### src/rtl/mem_port_arbiter.sv
// mem_port_arbiter: two-requester round-robin arbiter in front of one single-port
// valid/ready memory, with a per-access timeout that completes a hung access with err.
`default_nettype none

module mem_port_arbiter #(
  parameter int WIDTH   = 32,
  parameter int ADDRE   = 8,
  parameter int TIMEOUT = 16
) (
  input  logic             clk_i,
  input  logic             rst_i,
  input  logic             req0_valid_i,
  input  logic             req0_wrdata_i,
  input  logic [ADDRE-1:0] req0_addre_i,
  input  logic [WIDTH-1:0] req0_write_i,
  output logic             req0_ready_o,
  output logic             req0_err_o,
  input  logic             req1_valid_i,
  input  logic             req1_wrdata_i,
  input  logic [ADDRE-1:0] req1_addre_i,
  input  logic [WIDTH-1:0] req1_write_i,
  output logic             req1_ready_o,
  output logic             req1_err_o,
  output logic [WIDTH-1:0] rsp_read_o,
  output logic             mem_valid_o,
  output logic             mem_wrdata_o,
  output logic [ADDRE-1:0] mem_addre_o,
  output logic [WIDTH-1:0] mem_write_o,
  input  logic             mem_ready_i,
  input  logic [WIDTH-1:0] mem_read_i,
  output logic             busy_o,
  output logic             grant_o
);

  localparam int CW = (TIMEOUT > 2) ? $clog2(TIMEOUT) : 1;

  typedef enum logic [1:0] {
    IDLE = 2'd0,
    BUSY = 2'd1,
    DONE = 2'd2
  } state_t;

  state_t          state, state_nxt;
  logic            prio;       // requester that wins a tie in IDLE
  logic            err_flag;
  logic [CW-1:0]   count;
  logic            take;
  logic            sel;
  logic            timeout_hit;

  assign timeout_hit = (count == CW'(TIMEOUT - 1));

  always_ff @(posedge clk_i) begin
    if (!rst_i) state <= IDLE;
    else        state <= state_nxt;
  end

  always_comb begin
    state_nxt = state;
    take      = 1'b0;
    sel       = 1'b0;
    unique case (state)
      IDLE: begin
        if (req0_valid_i && req1_valid_i) begin
          take = 1'b1;
          sel  = prio;
        end else if (req0_valid_i) begin
          take = 1'b1;
          sel  = 1'b0;
        end else if (req1_valid_i) begin
          take = 1'b1;
          sel  = 1'b1;
        end
        if (take) state_nxt = BUSY;
      end
      BUSY:    if (mem_ready_i || timeout_hit) state_nxt = DONE;
      DONE:    state_nxt = IDLE;
      default: state_nxt = IDLE;
    endcase
  end

  always_ff @(posedge clk_i) begin
    if (!rst_i) begin
      prio         <= 1'b0;
      grant_o      <= 1'b0;
      err_flag     <= 1'b0;
      count        <= '0;
      rsp_read_o   <= '0;
      mem_wrdata_o <= 1'b0;
      mem_addre_o  <= '0;
      mem_write_o  <= '0;
    end else begin
      unique case (state)
        IDLE: begin
          count    <= '0;
          err_flag <= 1'b0;
          if (take) begin
            grant_o      <= sel;
            mem_wrdata_o <= sel ? req1_wrdata_i : req0_wrdata_i;
            mem_addre_o  <= sel ? req1_addre_i  : req0_addre_i;
            mem_write_o  <= sel ? req1_write_i  : req0_write_i;
          end
        end
        BUSY: begin
          count <= count + 1'b1;
          // Ready beats a coinciding timeout.
          if (mem_ready_i) begin
            if (!mem_wrdata_o) rsp_read_o <= mem_read_i;
          end else if (timeout_hit) begin
            err_flag <= 1'b1;
          end
        end
        DONE: begin
          prio     <= ~grant_o;
          count    <= '0;
          err_flag <= 1'b0;
        end
        default: begin
          count    <= '0;
          err_flag <= 1'b0;
        end
      endcase
    end
  end

  assign mem_valid_o  = (state == BUSY);
  assign busy_o       = (state != IDLE);
  assign req0_ready_o = (state == DONE) && !grant_o;
  assign req1_ready_o = (state == DONE) &&  grant_o;
  assign req0_err_o   = req0_ready_o && err_flag;
  assign req1_err_o   = req1_ready_o && err_flag;

endmodule

`default_nettype wire

### config.mk
export PLATFORM = asap7
export DESIGN_NAME = mem_port_arbiter
export DESIGN_NICKNAME = d
export VERILOG_FILES = /design/src/rtl/mem_port_arbiter.sv
export SDC_FILE = /design/constraint.sdc
export NUM_CORES = 1
export LEC_CHECK = 0
export BUFFER_PORTS_ARGS = -buffer_cell BUFx2_ASAP7_75t_R
export CAP_MARGIN = 20
export CORE_ASPECT_RATIO = 0.7
export CORE_MARGIN = 1.5
export CORE_UTILIZATION = 49
export CORNER = TC
export CTS_CLUSTER_SIZE = 28
export DETAILED_ROUTE_END_ITERATION = 6
export PLACE_DENSITY = 0.79
export SYNTH_ARGS = -nofsm -noshare
export SYNTH_HDL_FRONTEND = slang
export SYNTH_SLANG_ARGS = --single-unit
### constraint.sdc
# times in ps, capacitances in fF
create_clock -name clk_i -period 326 [get_ports clk_i]
set_clock_uncertainty 10 [all_clocks]
set_input_delay 65.2 -clock clk_i [delete_from_list [all_inputs] [get_ports clk_i]]
set_output_delay 65.2 -clock clk_i [all_outputs]
set_load 2 [all_outputs]
### asap7_excerpts/config.mk
# Some lines of asap7/config.mk
# A value set with ?= is a default, which the design's own settings replace.
export DONT_USE_CELLS          = *x1p*_ASAP7* *xp*_ASAP7*
export DONT_USE_CELLS          += SDF* ICG*
export PLACE_DENSITY ?= 0.60
export MIN_ROUTING_LAYER       ?= M2
export MIN_CLK_ROUTING_LAYER   ?= M4
export MAX_ROUTING_LAYER       ?= M7
### asap7_excerpts/tech.lef
# Some lines of asap7/lef/asap7_tech_1x_201209.lef
LAYER M2
  TYPE ROUTING ;
  DIRECTION HORIZONTAL ;
  WIDTH 0.018 ;
  PITCH 0.045 0.036 ;
END M2
LAYER M3
  TYPE ROUTING ;
  DIRECTION VERTICAL ;
  PITCH 0.036 ;
  WIDTH 0.018 ;
END M3
LAYER M4
  TYPE ROUTING ;
  DIRECTION HORIZONTAL ;
  PITCH 0.048 ;
  WIDTH 0.024 ;
END M4
LAYER M5
  TYPE ROUTING ;
  DIRECTION VERTICAL ;
  PITCH 0.048 ;
  WIDTH 0.024 ;
END M5
LAYER M6
  TYPE ROUTING ;
  DIRECTION HORIZONTAL ;
  PITCH 0.064 ;
  WIDTH 0.032 ;
END M6
LAYER M7
  TYPE ROUTING ;
  DIRECTION VERTICAL ;
  PITCH 0.064 ;
  WIDTH 0.032 ;
  TYPE ROUTING ;
  DIRECTION VERTICAL ;
END M7
# Some lines of asap7/lef/asap7sc7p5t_28_R_1x_220121a.lef
SITE asap7sc7p5t
  CLASS CORE ;
  SIZE 0.054 BY 0.270 ;
END asap7sc7p5t
### asap7_excerpts/setRC.tcl
# Some lines of asap7/setRC.tcl
# kohm/um and fF/um, for estimates until the routed wires are extracted.
set_layer_rc -layer M2 -resistance 4.62311E-02 -capacitance 1.84542E-01
set_layer_rc -layer M3 -resistance 3.63251E-02 -capacitance 1.53955E-01
set_layer_rc -layer M4 -resistance 2.03083E-02 -capacitance 1.89434E-01
set_layer_rc -layer M5 -resistance 1.93005E-02 -capacitance 1.71593E-01
set_layer_rc -layer M6 -resistance 1.18619E-02 -capacitance 1.76146E-01
set_layer_rc -layer M7 -resistance 1.25311E-02 -capacitance 1.47030E-01
set_wire_rc -signal -resistance 3.23151E-02 -capacitance 1.73323E-01
set_wire_rc -clock -resistance 5.13971E-02 -capacitance 1.44549E-01
### asap7_excerpts/cells.lib
/* Parts of the Liberty data used for synthesis and timing (excerpt, values as in the source). It
   holds, for a selection of cell families, the type with the most total area after synthesis. It
   also covers part of the worst setup path after layout. Some of that path's arcs have their delay
   table, with only the index points near the path's slews and loads. All files have the units and
   conditions of the first. Other cells, attributes and tables are omitted. */
/* asap7/lib/NLDM/asap7sc7p5t_INVBUF_RVT_TT_nldm_220122.lib.gz */
library (asap7sc7p5t_INVBUF_RVT_TT_nldm_211120) {
  delay_model : table_lookup;
  capacitive_load_unit (1,ff);
  leakage_power_unit : "1pW";
  time_unit : "1ps";
  voltage_unit : "1V";
  nom_temperature : 25;
  nom_voltage : 0.7;
  operating_conditions (PVT_0P7V_25C) {
    process : 1;
    temperature : 25;
    voltage : 0.7;
  }
  lu_table_template (delay_template_7x7_x1) {
    variable_1 : input_net_transition;
    variable_2 : total_output_net_capacitance;
  }
  cell (BUFx2_ASAP7_75t_R) {
    area : 0.0729;
    pin (Y) {
      direction : output;
      function : "A";
      timing () {
        related_pin : "A";
        timing_sense : positive_unate;
        timing_type : combinational;
        cell_rise (delay_template_7x7_x1) {
          index_1 ("5, 10, 20");
          index_2 ("1.44, 2.88");
          values ( \
            "17.1391, 20.4947", \
            "18.9382, 22.2233", \
            "22.2077, 25.515" \
          );
        }
      }
    }
    pin (A) {
      direction : input;
      capacitance : 0.534279;
    }
  }
  cell (INVx1_ASAP7_75t_R) {
    area : 0.04374;
    leakage_power () {
      value : 51.1588;
    }
    pin (Y) {
      direction : output;
      function : "!A";
      timing () {
        related_pin : "A";
        timing_sense : negative_unate;
        timing_type : combinational;
        cell_rise (delay_template_7x7_x1) {
          index_1 ("10, 20, 40, 80");
          index_2 ("0.72, 1.44, 2.88");
          values ( \
            "8.69936, 11.6159, 17.3129", \
            "11.5932, 15.2686, 21.1646", \
            "15.6899, 20.6986, 28.2361", \
            "21.0838, 28.1233, 38.7407" \
          );
        }
      }
    }
    pin (A) {
      direction : input;
      capacitance : 0.619928;
    }
  }
}
/* asap7/lib/NLDM/asap7sc7p5t_OA_RVT_TT_nldm_211120.lib.gz */
library (asap7sc7p5t_OA_RVT_TT_nldm_211120) {
  cell (OA21x2_ASAP7_75t_R) {
    area : 0.10206;
    leakage_power () {
      value : 177.822;
    }
    pin (Y) {
      direction : output;
      function : "(A1 * B) + (A2 * B)";
    }
    pin (A1) {
      direction : input;
      capacitance : 0.554684;
    }
    pin (A2) {
      direction : input;
      capacitance : 0.584891;
    }
    pin (B) {
      direction : input;
      capacitance : 0.572654;
    }
  }
}
/* asap7/lib/NLDM/asap7sc7p5t_SEQ_RVT_TT_nldm_220123.lib */
library (asap7sc7p5t_SEQ_RVT_TT_nldm_220123) {
  lu_table_template (delay_template_7x7) {
    variable_1 : input_net_transition;
    variable_2 : total_output_net_capacitance;
  }
  cell (DFFHQNx1_ASAP7_75t_R) {
    area : 0.2916;
    leakage_power () {
      value : 229.737;
    }
    pin (QN) {
      direction : output;
      function : "IQN";
    }
    pin (CLK) {
      direction : input;
      capacitance : 0.474736;
    }
    pin (D) {
      direction : input;
      capacitance : 0.558822;
    }
    ff (IQN,IQNN) {
      clocked_on : "CLK";
      next_state : "!D";
    }
  }
  cell (DFFHQNx2_ASAP7_75t_R) {
    area : 0.30618;
    pin (QN) {
      direction : output;
      function : "IQN";
      timing () {
        related_pin : "CLK";
        timing_sense : non_unate;
        timing_type : rising_edge;
        cell_fall (delay_template_7x7) {
          index_1 ("20, 40");
          index_2 ("1.44, 2.88, 5.76");
          values ( \
            "62.0202, 68.0518, 77.445", \
            "67.6857, 73.7106, 83.1076" \
          );
        }
      }
    }
    pin (CLK) {
      direction : input;
      capacitance : 0.474859;
    }
    pin (D) {
      direction : input;
      capacitance : 0.559029;
    }
    ff (IQN,IQNN) {
      clocked_on : "CLK";
      next_state : "!D";
    }
  }
}
/* asap7/lib/NLDM/asap7sc7p5t_SIMPLE_RVT_TT_nldm_211120.lib.gz */
library (asap7sc7p5t_SIMPLE_RVT_TT_nldm_211120) {
  lu_table_template (delay_template_7x7_x1) {
    variable_1 : input_net_transition;
    variable_2 : total_output_net_capacitance;
  }
  cell (AND2x2_ASAP7_75t_R) {
    area : 0.08748;
    leakage_power () {
      value : 149.786;
    }
    pin (Y) {
      direction : output;
      function : "(A * B)";
      timing () {
        related_pin : "B";
        timing_sense : positive_unate;
        timing_type : combinational;
        cell_rise (delay_template_7x7_x1) {
          index_1 ("20, 40, 80");
          index_2 ("1.44, 2.88, 5.76");
          values ( \
            "24.0901, 27.6689, 33.958", \
            "29.1856, 32.8519, 39.2134", \
            "35.9253, 39.6315, 46.0417" \
          );
        }
      }
    }
    pin (A) {
      direction : input;
      capacitance : 0.483326;
    }
    pin (B) {
      direction : input;
      capacitance : 0.526322;
    }
  }
  cell (AND3x1_ASAP7_75t_R) {
    area : 0.08748;
    pin (Y) {
      direction : output;
      function : "(A * B * C)";
      timing () {
        related_pin : "C";
        timing_sense : positive_unate;
        timing_type : combinational;
        cell_rise (delay_template_7x7_x1) {
          index_1 ("20, 40");
          index_2 ("1.44, 2.88, 5.76");
          values ( \
            "29.7683, 36.2138, 48.0218", \
            "32.7618, 39.3041, 51.1692" \
          );
        }
      }
    }
    pin (A) {
      direction : input;
      capacitance : 0.589755;
    }
    pin (B) {
      direction : input;
      capacitance : 0.553015;
    }
    pin (C) {
      direction : input;
      capacitance : 0.55229;
    }
  }
  cell (OR2x2_ASAP7_75t_R) {
    area : 0.08748;
    leakage_power () {
      value : 150.186;
    }
    pin (Y) {
      direction : output;
      function : "(A) + (B)";
    }
    pin (A) {
      direction : input;
      capacitance : 0.506717;
    }
    pin (B) {
      direction : input;
      capacitance : 0.520764;
    }
  }
}
The excerpt's cells in the synthesized netlist
- instances and area (cell ; count ; total area (um2)):
    DFFHQNx1 ; 82 ; 23.911
    OA21x2 ; 55 ; 5.613
    INVx1 ; 83 ; 3.630
    AND2x2 ; 34 ; 2.974
    OR2x2 ; 33 ; 2.887
    BUFx2 ; 23 ; 1.677
    AND3x1 ; 8 ; 0.700
    types not in the excerpt (15) ; 142 ; 16.067
    all cells ; 460 ; 57.460

Cell delays on the worst setup path of the routed design
Loads are pin plus wire capacitance. Wire resistance can move a delay away from a plain table lookup.
- path type: reg-to-output
- clock arrival at the launching flip-flop: 63.9 ps
- arcs (cell ; timing arc ; transitions ; wire delay to the input (ps) ; slew at the input (ps) ; fanout ; load (fF) ; arc delay (ps)):
    DFFHQNx2 ; CLK to QN ; rise to fall ; 0.0 ; 27.4 ; 7 ; 5.20 ; 77.5
    INVx1 ; A to Y ; fall to rise ; 0.4 ; 40.0 ; 2 ; 1.31 ; 19.8
    AND3x1 ; C to Y ; rise to rise ; 0.1 ; 22.3 ; 2 ; 2.01 ; 32.5
    AND2x2 ; B to Y ; rise to rise ; 0.5 ; 24.4 ; 1 ; 0.63 ; 23.2
    BUFx2 ; A to Y ; rise to rise ; 0.0 ; 8.5 ; 1 ; 2.31 ; 20.3
- arrival time: 238.4 ps
- data required time: 250.8 ps
- path slack: 12.4 ps

==> results.json <==
{
  "status": "complete, no violations",
  "slowest_stage": "DFFHQNx2_ASAP7_75t_R",
  "hp-start": "mem_ready_i",
  "io_buffers": 198,
  "power.ir.vdd_worst_v": 0.00335,
  "total_switching_power_uw": 220,
  "hpwlAfterDp_mm": 1.13,
  "groute.usage.overall_pct": 8.85,
  "root_buffer": "BUFx4_ASAP7_75t_R",
  "worstMarginPinSlew_ps": 109,
  "synthesis.instances": 460,
  "worstHoldPathCells": 2,
  "layout.cells.most_common_list": "198 x BUFx2_ASAP7_75t_R, 83 x INVx1_ASAP7_75t_R, 81 x DFFHQNx1_ASAP7_75t_R, 55 x OA21x2_ASAP7_75t_R, 35 x OA211x2_ASAP7_75t_R",
  "power.sequential.fraction_pct": 43.7,
  "r2r_end": "mem_write_o[26]",
  "drt-initial-drc-count": 103,
  "power.static_leakage_nw": 69.9,
  "io-pin-count": 199,
  "crit_required_ps": 251,
  "tritoncts_clock_tree": "done",
  "fin_nets": 764,
  "synth_nets": 579,
  "p_sw_share_pct": 27.8,
  "synth_top_flop_cell": "DFFHQNx1_ASAP7_75t_R",
  "synth_adder_area_share_pct": 0,
  "totalNegativeSetupSlack_ps": 0,
  "reg2reg_slack_ps": 47,
  "drt-pass1-iter-count": 4,
  "yosysSeqAreaShare_pct": 41.6,
  "power.clock.fraction_pct": 31.1,
  "p_per_area_mw_per_mm2": 10700,
  "totalPowerFinal_uw": 793,
  "die_width_um": 15.9,
  "die_height_um": 12.1,
  "rsz0062_at_grt": "false",
  "antenna-diode-count": 0,
  "h_tree_level_count": 3,
  "synth_area_per_cell_um2": 0.125,
  "worstHoldPathType": "in2reg",
  "startpoint_type": "register",
  "syn-cell-area_um2": 57.5,
  "p_int_uw": 572,
  "timing.critical_path.cells": "INVx1 > AND3x1 > AND2x2 > BUFx2",
  "timing.setup.critical_path_class": "reg2out",
  "wl_per_cell_um": 2.02,
  "first_global_vias": 4441,
  "layoutNonFillerInstCount": 716,
  "yosys.area_share.simple_pct": 19.6,
  "max_clock_freq_ghz": 3.19,
  "critical_path.max_fanout": 7,
  "worst_setup_hold_path_clk_slew_ps": 27,
  "dp_cells": 699,
  "setup_violations": 0,
  "most_common_cell_after_layout_fill_and_taps_aside": "BUFx2_ASAP7_75t_R",
  "area_taken_by_multi_input_logic_gates_um2": 26.8,
  "drv.max_cap_violation_count": 0,
  "place_congestion": 0.569,
  "critPathArrivalTime_ps": 238,
  "first_pass_grt_wire_length_mm": 2.20,
  "synth_top_cell_area_share_pct": 41.6,
  "xor_and_xnor_area_share_after_synthesis_pct": 0.279,
  "worstSkewPairLatency_ps": 65,
  "final_max_slew_viol_count": 0,
  "growth_of_design_area_from_synthesis_to_finish_pct": 29.1,
  "layout_worst_path_cycle_share_pct": 96.2,
  "synth-compound-area-share_pct": 26.8,
  "layout.filler_cells": 630,
  "r2r.worst_path.cells": 4,
  "reg2reg_launch_point": "state[1]",
  "slowest_delay_ps": 77,
  "route.antenna.remaining_nets": 0,
  "synthArstFlopShare_pct": 0,
  "power.combinational.fraction_pct": 25.2,
  "area.sequential_um2": 23.9,
  "rows": 33,
  "timing.slew.headroom_pct": 66.1,
  "end_kind": "primary output",
  "route.detailed.vias_per_inst": 6.59,
  "vias": 4719,
  "final_layout_size_suffix_gt1_share_pct": 63.8,
  "gr-total-overflow": 0,
  "worstHoldEndpoint": "state[1]",
  "ys_seq_elements": 82,
  "synth_top_area_cell": "DFFHQNx1_ASAP7_75t_R",
  "synth.distinct_cells": 22,
  "yosys_warnings": 1,
  "synth_comb_area_leader": "compound AO/OA/AOI/OAI gates",
  "max-clock-path-buffers": 2,
  "post-route-min-period_ps": 314,
  "initial_core_util_pct": 50.0,
  "finalHoldViolations": 0,
  "area_of_the_die_um2": 192,
  "cts.sink_count": 82,
  "remaining_drc_errors": 0,
  "synth.area.top_cells": "DFFHQNx1_ASAP7_75t_R 42%, OA21x2_ASAP7_75t_R 9.8%, OA22x2_ASAP7_75t_R 7.6%",
  "core_area_um2": 115,
  "finalWirelength_mm": 1.44,
  "grt_start_max_net_pins": 40,
  "tritoncts.num_buffers": 9
}
[routing by layer]
layer / global-route usage [%] / wire (um)
M2: 18.1 / 514
M3: 16.1 / 611
M4: 4.52 / 189
M5: 4.93 / 129
M6: 0 / 0
M7: 0 / 0
[worst max path at each step]
| stage | endpoint | from | depth (start not counted) | slack (ps) |
|---|---|---|---|---|
| final | req0_err_o | state[1] | 4 | 12 |
| after global routing | req0_err_o | state[1] | 4 | 1 |
| after CTS | req1_err_o | state[0] | 4 | 7 |
| after detailed placement | mem_write_o[28] | state[1] | 4 | 48 |
| after global placement | mem_write_o[31] | state[1] | 4 | 53 |
| after floorplan | mem_addre_o[3] | req1_valid_i | 7 | 74 |
[flip-flops by register name, summed over array words and instances (netlist names)]
register and count:
grant_o 1, mem_write_o 32, mem_wrdata_o 1, state 2, rsp_read_o 32, err_flag 1
prio 1, mem_addre_o 8, count 4
[cell type report]
type	count	area share, %
Multi-Input combinational cell	260	36.1
Timing Repair Buffer	209	20.9
Inverter	83	4.89
Tap cell	66	2.59
Clock buffer	12	2.69
Sequential cell	82	32.2
Clock inverter	4	0.570
[cells in the mapped netlist, drive strengths merged, types with 2 or more instances]
cell type,n
AND2,35
OA211,35
INV,83
AO21,11
AND3,8
OR3,2
DFFHQN,82
BUF,35
NAND2,2
AND4,11
OAI21,3
NOR2,32
OR2,33
OA22,30
OA21,55
[power groups by stage]
stage	Sequential, mW	Combinational [mW]	Clock, mW
5_1_grt	0.347	0.210	0.259
6_report	0.346	0.200	0.247
2_1_floorplan	0.357	0.145	0
3_5_place_dp	0.359	0.200	0
4_1_cts	0.347	0.201	0.250
3_3_place_gp	0.359	0.198	0
[repair_timing]
item | CTS | global route
setup buffers | 0 | 1
endpoints found under the setup margin | 0 | 3
hold endpoints to repair | 0 | 0
gates resized for setup | 0 | 1
hold buffers | 0 | 0
[worst max-delay path: cells and delay by family (launching register included)]
kind / cells / cell delay (ps)
buf+inv: 2 / 40
simple gates: 2 / 56
flops: 1 / 77
[per-stage QoR]
step	utilization [%]	area, um2	hold WS (ps)	worst slack (ps)
floorplan	-	57.5	53.6	73.6
global placement	62.3	71.7	55.2	52.6
detailed placement	62.3	71.7	55.8	48.2
CTS	64.4	74.1	15.4	7.27
global route	64.5	74.2	11.7	0.988
finish	64.5	74.2	15.4	12.4
[cell families after synthesis]
group | after synthesis
xor gates and xnor gates | 1
buffers and inverters | 118
and+or+nand+nor | 125
DFF | 82
AOI/OAI and AO/OA | 134
Note: power is estimated with default switching activity, not from simulation.
